**src/rtl/icetap_capture_ctrl.sv**
```systemverilog
// Capture controller for a circular sample memory: keeps pre-trigger history, then fills the rest after a trigger.
// Optional feature macro: ICETAP_TRIG_COUNT_EN (require N qualifying triggers before post-trigger capture).
module icetap_capture_ctrl #(
    parameter int ADDR_BITS     = 8,
    parameter int TRIG_CNT_BITS = 8
) (
    input  logic                     clk,
    input  logic                     reset,
    input  logic                     start,
    input  logic                     abort,
    input  logic                     trigger,
    input  logic                     store_valid,
    input  logic [ADDR_BITS-1:0]     pretrig_depth,
    input  logic [TRIG_CNT_BITS-1:0] trig_count,
    output logic                     mem_wr,
    output logic [ADDR_BITS-1:0]     mem_addr,
    output logic [ADDR_BITS-1:0]     trigger_addr,
    output logic [1:0]               state,
    output logic                     done
);
    localparam int DEPTH = 1 << ADDR_BITS;

    typedef enum logic [2:0] {
        S_IDLE,
        S_PRETRIG,
        S_WAIT,
        S_POST,
        S_DONE
    } state_t;

    state_t                 state_q, state_d;
    logic [ADDR_BITS-1:0]   wr_ptr_q, wr_ptr_d;
    logic [ADDR_BITS-1:0]   trig_addr_q, trig_addr_d;
    logic [ADDR_BITS-1:0]   depth_q, depth_d;
    logic [ADDR_BITS:0]     cnt_q, cnt_d;
    logic [ADDR_BITS:0]     cnt_inc;
    logic [ADDR_BITS:0]     post_total;
    logic                   capturing;
    logic                   wr_en;
    logic                   trig_fire;

    // Samples still owed after the pre-trigger window, trigger sample included (1..DEPTH).
    assign post_total = (ADDR_BITS + 1)'(DEPTH) - {1'b0, depth_q};
    assign cnt_inc    = cnt_q + (ADDR_BITS + 1)'(1);
    assign capturing  = (state_q == S_PRETRIG) || (state_q == S_WAIT) || (state_q == S_POST);
    assign wr_en      = capturing && store_valid && !abort;

`ifdef ICETAP_TRIG_COUNT_EN
    logic [TRIG_CNT_BITS-1:0] tcnt_q, tcnt_d;
    logic [TRIG_CNT_BITS-1:0] tlim_q, tlim_d;
    logic [TRIG_CNT_BITS:0]   tneed;

    // A programmed count of zero behaves like one.
    assign tneed     = (tlim_q == '0) ? (TRIG_CNT_BITS + 1)'(1) : {1'b0, tlim_q};
    assign trig_fire = wr_en && trigger && (({1'b0, tcnt_q} + (TRIG_CNT_BITS + 1)'(1)) >= tneed);

    always_ff @(posedge clk) begin
        if (reset) begin
            tcnt_q <= '0;
            tlim_q <= '0;
        end else begin
            tcnt_q <= tcnt_d;
            tlim_q <= tlim_d;
        end
    end

    always_comb begin
        tcnt_d = tcnt_q;
        tlim_d = tlim_q;
        if (!abort && ((state_q == S_IDLE) || (state_q == S_DONE)) && start) begin
            tcnt_d = '0;
            tlim_d = trig_count;
        end else if ((state_q == S_WAIT) && wr_en && trigger && !trig_fire) begin
            tcnt_d = tcnt_q + 1'b1;
        end
    end
`else
    logic unused_trig_count;

    assign unused_trig_count = ^trig_count;
    assign trig_fire         = wr_en && trigger;
`endif

    always_ff @(posedge clk) begin
        if (reset) begin
            state_q     <= S_IDLE;
            wr_ptr_q    <= '0;
            trig_addr_q <= '0;
            depth_q     <= '0;
            cnt_q       <= '0;
        end else begin
            state_q     <= state_d;
            wr_ptr_q    <= wr_ptr_d;
            trig_addr_q <= trig_addr_d;
            depth_q     <= depth_d;
            cnt_q       <= cnt_d;
        end
    end

    always_comb begin
        state_d     = state_q;
        wr_ptr_d    = wr_ptr_q;
        trig_addr_d = trig_addr_q;
        depth_d     = depth_q;
        cnt_d       = cnt_q;

        if (wr_en) begin
            wr_ptr_d = wr_ptr_q + 1'b1;
        end

        if (abort) begin
            state_d = S_IDLE;
            cnt_d   = '0;
        end else begin
            case (state_q)
                S_IDLE, S_DONE: begin
                    if (start) begin
                        wr_ptr_d = '0;
                        depth_d  = pretrig_depth;
                        cnt_d    = '0;
                        state_d  = (pretrig_depth == '0) ? S_WAIT : S_PRETRIG;
                    end
                end
                S_PRETRIG: begin
                    if (wr_en) begin
                        cnt_d = cnt_inc;
                        if (cnt_inc == {1'b0, depth_q}) begin
                            cnt_d   = '0;
                            state_d = S_WAIT;
                        end
                    end
                end
                S_WAIT: begin
                    if (trig_fire) begin
                        trig_addr_d = wr_ptr_q;
                        cnt_d       = (ADDR_BITS + 1)'(1);
                        state_d     = (post_total == (ADDR_BITS + 1)'(1)) ? S_DONE : S_POST;
                    end
                end
                S_POST: begin
                    if (wr_en) begin
                        cnt_d = cnt_inc;
                        if (cnt_inc == post_total) begin
                            state_d = S_DONE;
                        end
                    end
                end
                default: state_d = S_IDLE;
            endcase
        end
    end

    always_comb begin
        case (state_q)
            S_PRETRIG:      state = 2'd1;
            S_WAIT:         state = 2'd2;
            S_POST, S_DONE: state = 2'd3;
            default:        state = 2'd0;
        endcase
    end

    assign mem_wr       = wr_en;
    assign mem_addr     = wr_ptr_q;
    assign trigger_addr = trig_addr_q;
    assign done         = (state_q == S_DONE);

endmodule

```
**config.mk**
```make
export PLATFORM = asap7
export DESIGN_NAME = icetap_capture_ctrl
export DESIGN_NICKNAME = d
export VERILOG_FILES = /design/src/rtl/icetap_capture_ctrl.sv
export SDC_FILE = /design/constraint.sdc
export NUM_CORES = 1
export LEC_CHECK = 0
export ABC_AREA = 1
export BUFFER_PORTS_ARGS = -buffer_cell BUFx4_ASAP7_75t_R
export CORE_ASPECT_RATIO = 0.75
export CORE_UTILIZATION = 58
export CORNER = TC
export DETAILED_ROUTE_END_ITERATION = 12
export PLACE_DENSITY = 0.89
export SKIP_CTS_REPAIR_TIMING = 1
export SYNTH_ARGS = -nofsm -noshare
export SYNTH_HDL_FRONTEND = slang
export SYNTH_SLANG_ARGS = --single-unit
```
**constraint.sdc**
```tcl
# times in ps, capacitances in fF
create_clock -name clk -period 710 [get_ports clk]
set_input_delay 71 -clock clk [delete_from_list [all_inputs] [get_ports clk]]
set_output_delay 71 -clock clk [all_outputs]
set_load 0.5 [all_outputs]
```
==> flow_metrics.env, run 1 <==
export IMPL_skew_ps=4.655
export IMPL_setup_viol=0
export IMPL_clock_latency_ps=56
export IMPL_p_per_area_nw_per_um2=3328
export IMPL_postPlaceCellArea_sq_um=45.17
export IMPL_wl_um=759
export IMPL_synth_yosys_seq_area_share_pct=25.46
export IMPL_dpl_hpwl_um=625.6
export IMPL_diodes=0
export IMPL_crit_arrival_ps=431
export IMPL_async_flop_share_pct=0
export IMPL_cap_violations=0
export IMPL_syn_inst=349
export IMPL_mostFrequentLayoutCell="INVx1"
export IMPL_fmax_mhz=2580
export IMPL_crit_type="register to register"
export IMPL_vias=2934
export IMPL_period_share_pct=54.59
export IMPL_synthesis_area_sq_um=41.23
export IMPL_rr_startpoint="state_q[0]"
export IMPL_first_global_vias=2824
export IMPL_drc=0
export IMPL_grt_pass1_wl_um=1271
export IMPL_grt_util_all_layers_pct=9.040
export IMPL_hold_start="pretrig_depth[3]"
export IMPL_areaGrowthSynthToFinish_pct=11.95
export IMPL_drive_above_1_share_pct=28.95
export IMPL_h_tree_depth=2
export IMPL_cp_required_ps=753
export IMPL_cts_buffers=5
export IMPL_grt_overflow_total=0
export IMPL_die_w_um=11.74
export IMPL_min_path_cells=2
export IMPL_drt_m2_wl_um=287
export IMPL_worstHoldPathType="input port to register"
export IMPL_yosysTopAreaCell="DFFHQNx1"
export IMPL_ys_flop_type="DFFHQNx1"
export IMPL_fin_crit_ps=387.6
export IMPL_place_inst=424
export IMPL_syn_nets=371
export IMPL_rsz0062_at_grt="no"
export IMPL_fin_cells=432
export IMPL_crit_path_start_kind="register"
export IMPL_cts_sinks=36
export IMPL_synth_area_per_cell_sq_um=0.1181
export IMPL_fin_nets=401
export IMPL_cts_buffer_depth=2
export IMPL_crit_fanout=11
export IMPL_relSlewSlack_pct=58.82
export IMPL_fin_ws_ps=322.4
export IMPL_rr_endpoint="cnt_q[8]"
export IMPL_drt_iter0_markers=48
export IMPL_final_area_sq_um=46.16
export IMPL_initial_core_util_pct=60.76
export IMPL_yosysWarningCount=1
export IMPL_ff2ff_path_depth=7
export IMPL_setup_tns_final_ps=0
export IMPL_wl_m4_um=74
export IMPL_final_cell_mix="55 x INVx1, 41 x NAND2x1, 36 x NOR2x1, 36 x DFFHQNx1, 33 x BUFx4"
export IMPL_dr_pass1_iters=2
export IMPL_holdWs_ps=39.91
export IMPL_hold_end="depth_q[3]"
export IMPL_vias_per_cell=6.792
export IMPL_slew_violations=0
export IMPL_port_buffers=33
export IMPL_antenna_left=0
export IMPL_status="complete, no violations"
export IMPL_fin_util_pct=68.03
export IMPL_p_leak_nw=41.87
export IMPL_core_area_sq_um=67.86
export IMPL_root_buffer="BUFx2"
export IMPL_wl_m3_um=375
export IMPL_worst_pin_slew_ps=131.8
export IMPL_die_y_um=9.301
export IMPL_gp_congestion=0.5663
export IMPL_rrSetupSlack_ps=322
export IMPL_die_area_sq_um=109.1
export IMPL_cp_end_kind="register"
export IMPL_irDropWorstVdd_uv=1068
export IMPL_synth_area_leaders="DFFHQNx1 25%, NAND2x1 8.7%, NOR2x1 7.6%"
export IMPL_place_ws_ps=327.8
export IMPL_synth_seq_cells=36
export IMPL_routedWlPerCell_um=1.757
export IMPL_clkTransAtPathRegs_ps=40
export IMPL_ys_types=29
export IMPL_final_hold_viol_count=0
export IMPL_placementRows=26
export IMPL_cts_tree="done"
export IMPL_n_fill_cell=348
export IMPL_report_power_total_uw=153.6
export IMPL_io_pins=42
export IMPL_grt_max_degree=17
export IMPL_synth_top_area_share_pct=25.46
report_power, final:
| group | leakage (nW) | total (mW) | internal, mW | switching (mW) |
|---|---|---|---|---|
| Clock | 1.29 | 0.0469 | 0.0227 | 0.0242 |
| Sequential | 7.95 | 0.0651 | 0.0618 | 0.00325 |
| Combinational | 32.6 | 0.0416 | 0.0181 | 0.0235 |
| Total | 41.9 | 0.154 | 0.103 | 0.0510 |
cells by family after synthesis:
group / after synthesis / synth area share (%)
AO/OA/AOI/OAI: 94 / 24.75
XOR/XNOR: 18 / 7.037
buffers and inverters: 67 / 8.416
flip-flops: 36 / 25.46
AND/OR/NAND/NOR: 134 / 34.34
state kept, by name, indices dropped and copies added (netlist names):
name and cells:
trigger_addr 8, cnt_q 9, depth_q 8, mem_addr 8
state_q 3
cell usage after synthesis, types with 7 or more instances:
master	number
NAND2x1	41
XOR2x2	14
NAND3x1	15
AO21x1	17
INVx1	55
AOI21x1	26
NAND2x2	7
OA211x2	10
OAI21x1	23
OA21x2	18
DFFHQNx1	36
NOR2x1	36
AND3x1	10
how the worst max path moves through the flow:
stage / start / endpoint / slack (ps) / cells past startpoint
after floorplan: cnt_q[0] / state_q[0] / 379 / 9
after global placement: state_q[0] / cnt_q[8] / 336 / 7
after detailed placement: state_q[0] / cnt_q[8] / 328 / 7
after CTS: state_q[0] / cnt_q[8] / 322 / 7
after global routing: state_q[0] / cnt_q[8] / 312 / 7
final: state_q[0] / cnt_q[8] / 322 / 7
worst max-delay path: stages (launching register included):
cell	delay, ps
DFFHQNx1	85
NAND2x2	35
AND2x4	29
AND3x1	43
NAND2x1	17
AO21x1	53
INVx1	67
OA211x2	43
per-layer routing:
layer	vias to the layer above	part of all wire, %	track usage [%]
M6	0	0	0
M5	0	2.9	2.502
M3	150	49	18.36
M7	-	0	0
M1	1182	-	-
M4	27	9.7	2.728
M2	1575	38	20.13
area by class of cell:
| cell class | instances | area, sq um | share of cell area (%) |
|---|---|---|---|
| clock buffer | 6 | 0.8019 | 1.737 |
| clock inverter | 2 | 0.1895 | 0.4106 |
| inverter | 57 | 2.522 | 5.464 |
| multi-input combinational | 246 | 27.26 | 59.07 |
| sequential | 36 | 10.50 | 22.74 |
| tap | 52 | 1.516 | 3.285 |
| timing repair buffer | 33 | 3.368 | 7.296 |
Note: power is estimated with default switching activity, not from simulation.
==> inputs of run 2 (changes only) <==
==> constraint.sdc (replaced) <==
# times in ps, capacitances in fF
create_clock -name clk -period 390 [get_ports clk]
set_input_delay 39 -clock clk [delete_from_list [all_inputs] [get_ports clk]]
set_output_delay 39 -clock clk [all_outputs]
set_load 0.5 [all_outputs]
==> run 2 against run 1 <==
Sequential power grew 81%. Highest routed layer unchanged. Clock skew grew 0.54 ps. Cell count grew 1.6%. Worst setup slack lost 300 ps. Routed wire length shrank 0.13%. Critical path depth grew 2. Global-route usage shrank 0.051 points. Via count is essentially flat. Critical path type unchanged. Combinational power grew 87%.
==> flow_metrics.env, run 2 (synthesis gave the netlist of run 1 again) <==
export IMPL_status="complete, no violations"
export IMPL_final_hold_viol_count=0
export IMPL_cts_buffer_depth=2
export IMPL_cts_sinks=36
export IMPL_grt_pass1_wl_um=1273
export IMPL_areaGrowthSynthToFinish_pct=13.44
export IMPL_vias=2936
export IMPL_wl_m4_um=77
export IMPL_clkTransAtPathRegs_ps=40
export IMPL_irDropWorstVdd_uv=2992
export IMPL_dr_pass1_iters=3
export IMPL_fin_crit_ps=363.8
export IMPL_slew_violations=0
export IMPL_fin_nets=408
export IMPL_largest_register_ff_count=9
export IMPL_cp_top_family="simple AND/OR/NAND/NOR gates"
export IMPL_crit_chain="NAND2x2, AND2x4, AND3x1, NAND2x1, AO21x1, INVx1, BUFx3, OR2x2, AOI21x1"
export IMPL_die_area_sq_um=109.1
export IMPL_setup_tns_final_ps=0
export IMPL_die_y_um=9.301
export IMPL_skew_ps=5.198
export IMPL_gp_congestion=0.5553
export IMPL_period_share_pct=93.27
export IMPL_antenna_left=0
export IMPL_cp_end_kind="register"
export IMPL_io_pins=42
export IMPL_grt_util_all_layers_pct=8.989
export IMPL_cts_tree="done"
export IMPL_drc=0
export IMPL_clock_latency_ps=56
export IMPL_h_tree_depth=2
export IMPL_die_w_um=11.74
export IMPL_worstHoldPathType="input port to register"
export IMPL_relSlewSlack_pct=68.30
export IMPL_cap_violations=0
export IMPL_wl_m3_um=370
export IMPL_drt_m2_wl_um=287
export IMPL_vias_per_cell=6.688
export IMPL_largest_register="cnt_q"
export IMPL_worst_pin_slew_ps=101.4
export IMPL_rrSetupSlack_ps=26
export IMPL_placementRows=26
export IMPL_dpl_hpwl_um=629.2
export IMPL_worstPathBufferInverterCount=2
export IMPL_port_buffers=33
export IMPL_crit_arrival_ps=415
export IMPL_rsz0062_at_grt="no"
export IMPL_drive_above_1_share_pct=30.23
export IMPL_cp_slowest_cell="DFFHQNx1"
export IMPL_final_cell_mix="55 x INVx1, 41 x NAND2x1, 36 x NOR2x1, 36 x DFFHQNx1, 33 x BUFx4"
export IMPL_cts_buffers=5
export IMPL_drt_iter0_markers=39
export IMPL_grt_overflow_total=0
export IMPL_setup_viol=0
export IMPL_p_per_area_nw_per_um2=5991
export IMPL_slowest_delay_ps=84
export IMPL_cp_required_ps=441
export IMPL_fmax_mhz=2749
export IMPL_report_power_total_uw=280.2
export IMPL_mostFrequentLayoutCell="INVx1"
export IMPL_diodes=0
export IMPL_routedWlPerCell_um=1.727
export IMPL_first_global_vias=2832
export IMPL_crit_path_start_kind="register"
export IMPL_core_area_sq_um=67.86
export IMPL_grt_max_degree=17
export IMPL_crit_type="register to register"
export IMPL_initial_core_util_pct=60.76
export IMPL_wl_um=758
export IMPL_p_leak_nw=43.12
export IMPL_root_buffer="BUFx2"
export IMPL_crit_fanout=11
run 2: changes by cell type in the layout (fill, tap and decap cells not counted), sizes merged:
cell / delta
BUF: +7
run 2: worst reg2reg max path, stage by stage (launching register included):
cell and delay [ps]:
DFFHQNx1 84, NAND2x2 35, AND2x4 29, AND3x1 42, NAND2x1 18, AO21x1 55, INVx1 29, BUFx3 33
OR2x2 26, AOI21x1 10
run 2: report_power, final:
part | switching [mW] | total (mW) | internal, mW
sequential | 0.00515 | 0.118 | 0.113
combinational | 0.0438 | 0.0777 | 0.0338
clock | 0.0435 | 0.0848 | 0.0414
run 2: routing by layer:
layer  part of all wire (%)  global-route usage (%)
M2                       38                   20.75
M3                       49                   17.85
M4                       10                   2.543
M5                      3.0                   2.386
M6                        0                       0
M7                        0                       0
run 2: worst paths after layout:
kind / startpoint / to / cells past startpoint
worst max-delay path: state_q[0] / cnt_q[1] / 9
worst min-delay path: pretrig_depth[4] / depth_q[4] / 2
worst max register to register: state_q[0] / cnt_q[1] / 9
worst min register to register: mem_addr[3] / mem_addr[3] / 2
run 2: metrics by stage:
step | area [sq um] | std cells | setup slack, ps | hold WS [ps] | utilization [%]
after floorplan | 41.23 | 349 | 59.04 | 49.84 | -
after global placement | 45.78 | 431 | 45.69 | 69.36 | 67.47
after detailed placement | 45.78 | 431 | 39.89 | 71.94 | 67.47
after CTS | 46.77 | 439 | 27.17 | 7.604 | 68.93
after global routing | 46.77 | 439 | 12.92 | 4.029 | 68.93
final | 46.77 | 439 | 26.25 | 7.431 | 68.93
run 2: layout make-up:
class	instances	area, sq um
Clock inverter	2	0.1895
Timing Repair Buffer	40	3.980
Tap cell	52	1.516
Fill cell	341	21.08
Clock buffer	6	0.8019
Inverter	57	2.522
Multi-Input combinational cell	246	27.26
Sequential cell	36	10.50
==> inputs of run 3 (changes only) <==
--- a/config.mk
+++ b/config.mk
@@ -7,11 +7,11 @@
 export LEC_CHECK = 0
 export ABC_AREA = 1
 export BUFFER_PORTS_ARGS = -buffer_cell BUFx4_ASAP7_75t_R
-export CORE_ASPECT_RATIO = 0.75
-export CORE_UTILIZATION = 58
+export CORE_ASPECT_RATIO = 0.5
+export CORE_UTILIZATION = 45
 export CORNER = TC
 export DETAILED_ROUTE_END_ITERATION = 12
-export PLACE_DENSITY = 0.89
+export PLACE_DENSITY = 0.74
 export SKIP_CTS_REPAIR_TIMING = 1
 export SYNTH_ARGS = -nofsm -noshare
 export SYNTH_HDL_FRONTEND = slang
==> run 3 against run 2 <==
Global-route usage decreased by 2.2 points. Die area grew 25%. Clock power increased by 40%. First-iteration DRC count increased by 51%. Largest cell class unchanged. Critical path depth up 3. Sequential share of layout area fell by 0.18 points. Worst hold slack gained 3.7 ps. Register-to-register slack improved by 16 ps. Count of clock-buffer cells in the layout grew 1. Cell count is 0.91% lower. Sequential power hardly changed.
==> flow_metrics.env, run 3 (synthesis gave the netlist of run 1 again) <==
export IMPL_clkTransAtPathRegs_ps=26
export IMPL_irDropWorstVdd_uv=2267
export IMPL_relSlewSlack_pct=60.05
export IMPL_worst_pin_slew_ps=127.8
export IMPL_fin_cells=435
export IMPL_ff2ff_path_depth=12
export IMPL_largest_register_ff_count=9
export IMPL_pwr_share_clk_pct=37.9
export IMPL_period_share_pct=89.13
export IMPL_vias=2883
export IMPL_first_global_vias=2739
export IMPL_routedWlPerCell_um=1.680
export IMPL_holdWs_ps=11.11
export IMPL_gp_congestion=0.5416
export IMPL_grt_util_all_layers_pct=6.822
export IMPL_place_ws_ps=40.45
export IMPL_drt_iter0_markers=59
export IMPL_vias_per_cell=6.628
export IMPL_setup_viol=0
export IMPL_dr_pass1_iters=5
export IMPL_wl_um=731
export IMPL_skew_ps=3.360
export IMPL_grt_max_degree=17
export IMPL_status="complete, no violations"
export IMPL_final_hold_viol_count=0
export IMPL_crit_type="register to register"
export IMPL_fin_nets=408
export IMPL_p_leak_nw=43.96
export IMPL_h_tree_depth=2
export IMPL_worstHoldPathType="input port to register"
export IMPL_final_cell_mix="55 x INVx1, 41 x NAND2x1, 38 x BUFx4, 36 x NOR2x1, 36 x DFFHQNx1"
export IMPL_initial_core_util_pct=47.13
export IMPL_cts_buffers=5
export IMPL_placementRows=24
export IMPL_drive_above_1_share_pct=30.23
export IMPL_drc=0
export IMPL_dpl_hpwl_um=623.4
export IMPL_rsz0062_at_grt="no"
export IMPL_crit_fanout=4
export IMPL_p_int_uw=222.6
export IMPL_grt_overflow_total=0
export IMPL_final_area_sq_um=47.15
export IMPL_min_path_cells=2
export IMPL_mostFrequentLayoutCell="INVx1"
export IMPL_cts_sinks=36
export IMPL_cap_violations=0
export IMPL_diodes=0
export IMPL_grt_pass1_wl_um=1217
export IMPL_postPlaceCellArea_sq_um=45.66
export IMPL_sw_frac_of_total_pct=29.14
export IMPL_slew_violations=0
export IMPL_largest_register="cnt_q"
export IMPL_die_y_um=8.769
export IMPL_switching_power_uw=91.55
export IMPL_die_area_sq_um=136.2
export IMPL_core_area_sq_um=87.48
export IMPL_fmax_mhz=2877
export IMPL_root_buffer="BUFx4"
export IMPL_fin_crit_ps=347.6
export IMPL_p_per_area_nw_per_um2=6663
export IMPL_fin_ws_ps=42.40
export IMPL_port_buffers=33
export IMPL_place_inst=427
export IMPL_antenna_left=0
export IMPL_clock_latency_ps=57
export IMPL_cp_required_ps=435
export IMPL_crit_arrival_ps=393
export IMPL_cts_buffer_depth=2
export IMPL_die_w_um=15.54
export IMPL_crit_path_start_kind="register"
export IMPL_cp_end_kind="register"
export IMPL_seq_power_share_pct=37.5
export IMPL_combPwrFrac_pct=24.6
export IMPL_io_pins=42
export IMPL_areaGrowthSynthToFinish_pct=14.36
export IMPL_setup_tns_final_ps=0
export IMPL_cts_tree="done"
==> run 3: changes by cell type in the layout (fill, tap and decap cells not counted) <==
| cell | change |
|---|---|
| INVx3 | -1 |
| BUFx24 | +1 |
| BUFx2 | -5 |
| BUFx4 | +5 |
| INVx5 | +1 |
| INVx6 | -1 |
==> run 3: power groups by stage <==
stage | clock network (mW) | registers (mW) | logic [mW]
3_3_place_gp | 0 | 0.123 | 0.0760
3_5_place_dp | 0 | 0.123 | 0.0771
2_1_floorplan | 0 | 0.121 | 0.0679
5_1_grt | 0.123 | 0.118 | 0.0807
4_1_cts | 0.119 | 0.118 | 0.0775
6_report | 0.119 | 0.118 | 0.0773
==> run 3: per-layer routing <==
layer	wire [um]	GRT usage, %
M2	286	14.82
M3	361	14.02
M4	56	1.637
M5	27	2.455
M6	0	0
M7	0	0
==> run 3: final timing paths <==
| check | from | endpoint | slack (ps) |
|---|---|---|---|
| setup / recovery | cnt_q[4] | state_q[0] | 42 |
| hold / removal | pretrig_depth[0] | depth_q[0] | 11 |
| setup reg to reg | cnt_q[4] | state_q[0] | 42 |
| hold reg to reg | mem_addr[3] | mem_addr[3] | 71 |
==> run 3: cell type report <==
class / count / area, sq um
fill: 483 / 40.33
multi-input combinational: 246 / 27.26
sequential: 36 / 10.50
timing repair buffer: 40 / 3.980
inverter: 57 / 2.522
tap: 48 / 1.400
clock buffer: 7 / 1.385
clock inverter: 1 / 0.1021
==> run 3: stage by stage <==
stage / power [mW] / util, %
6_report: 0.3142 / 53.90
2_1_floorplan: 0.1892 / -
3_5_place_dp: 0.1997 / 52.20
3_3_place_gp: 0.1985 / 52.20
4_1_cts: 0.3148 / 53.90
5_1_grt: 0.3221 / 53.90
==> run 3: worst max-delay path, cell delays in order, from the launching register on <==
cell	delay [ps]
DFFHQNx1	75
NOR2x2	28
NAND2x1	32
INVx1	16
NAND2x1	25
NAND2x1	27
INVx1	19
NOR2x1	15
OAI21x1	15
NOR2x1	16
AOI21x1	28
NOR2x1	22
AOI21x1	14
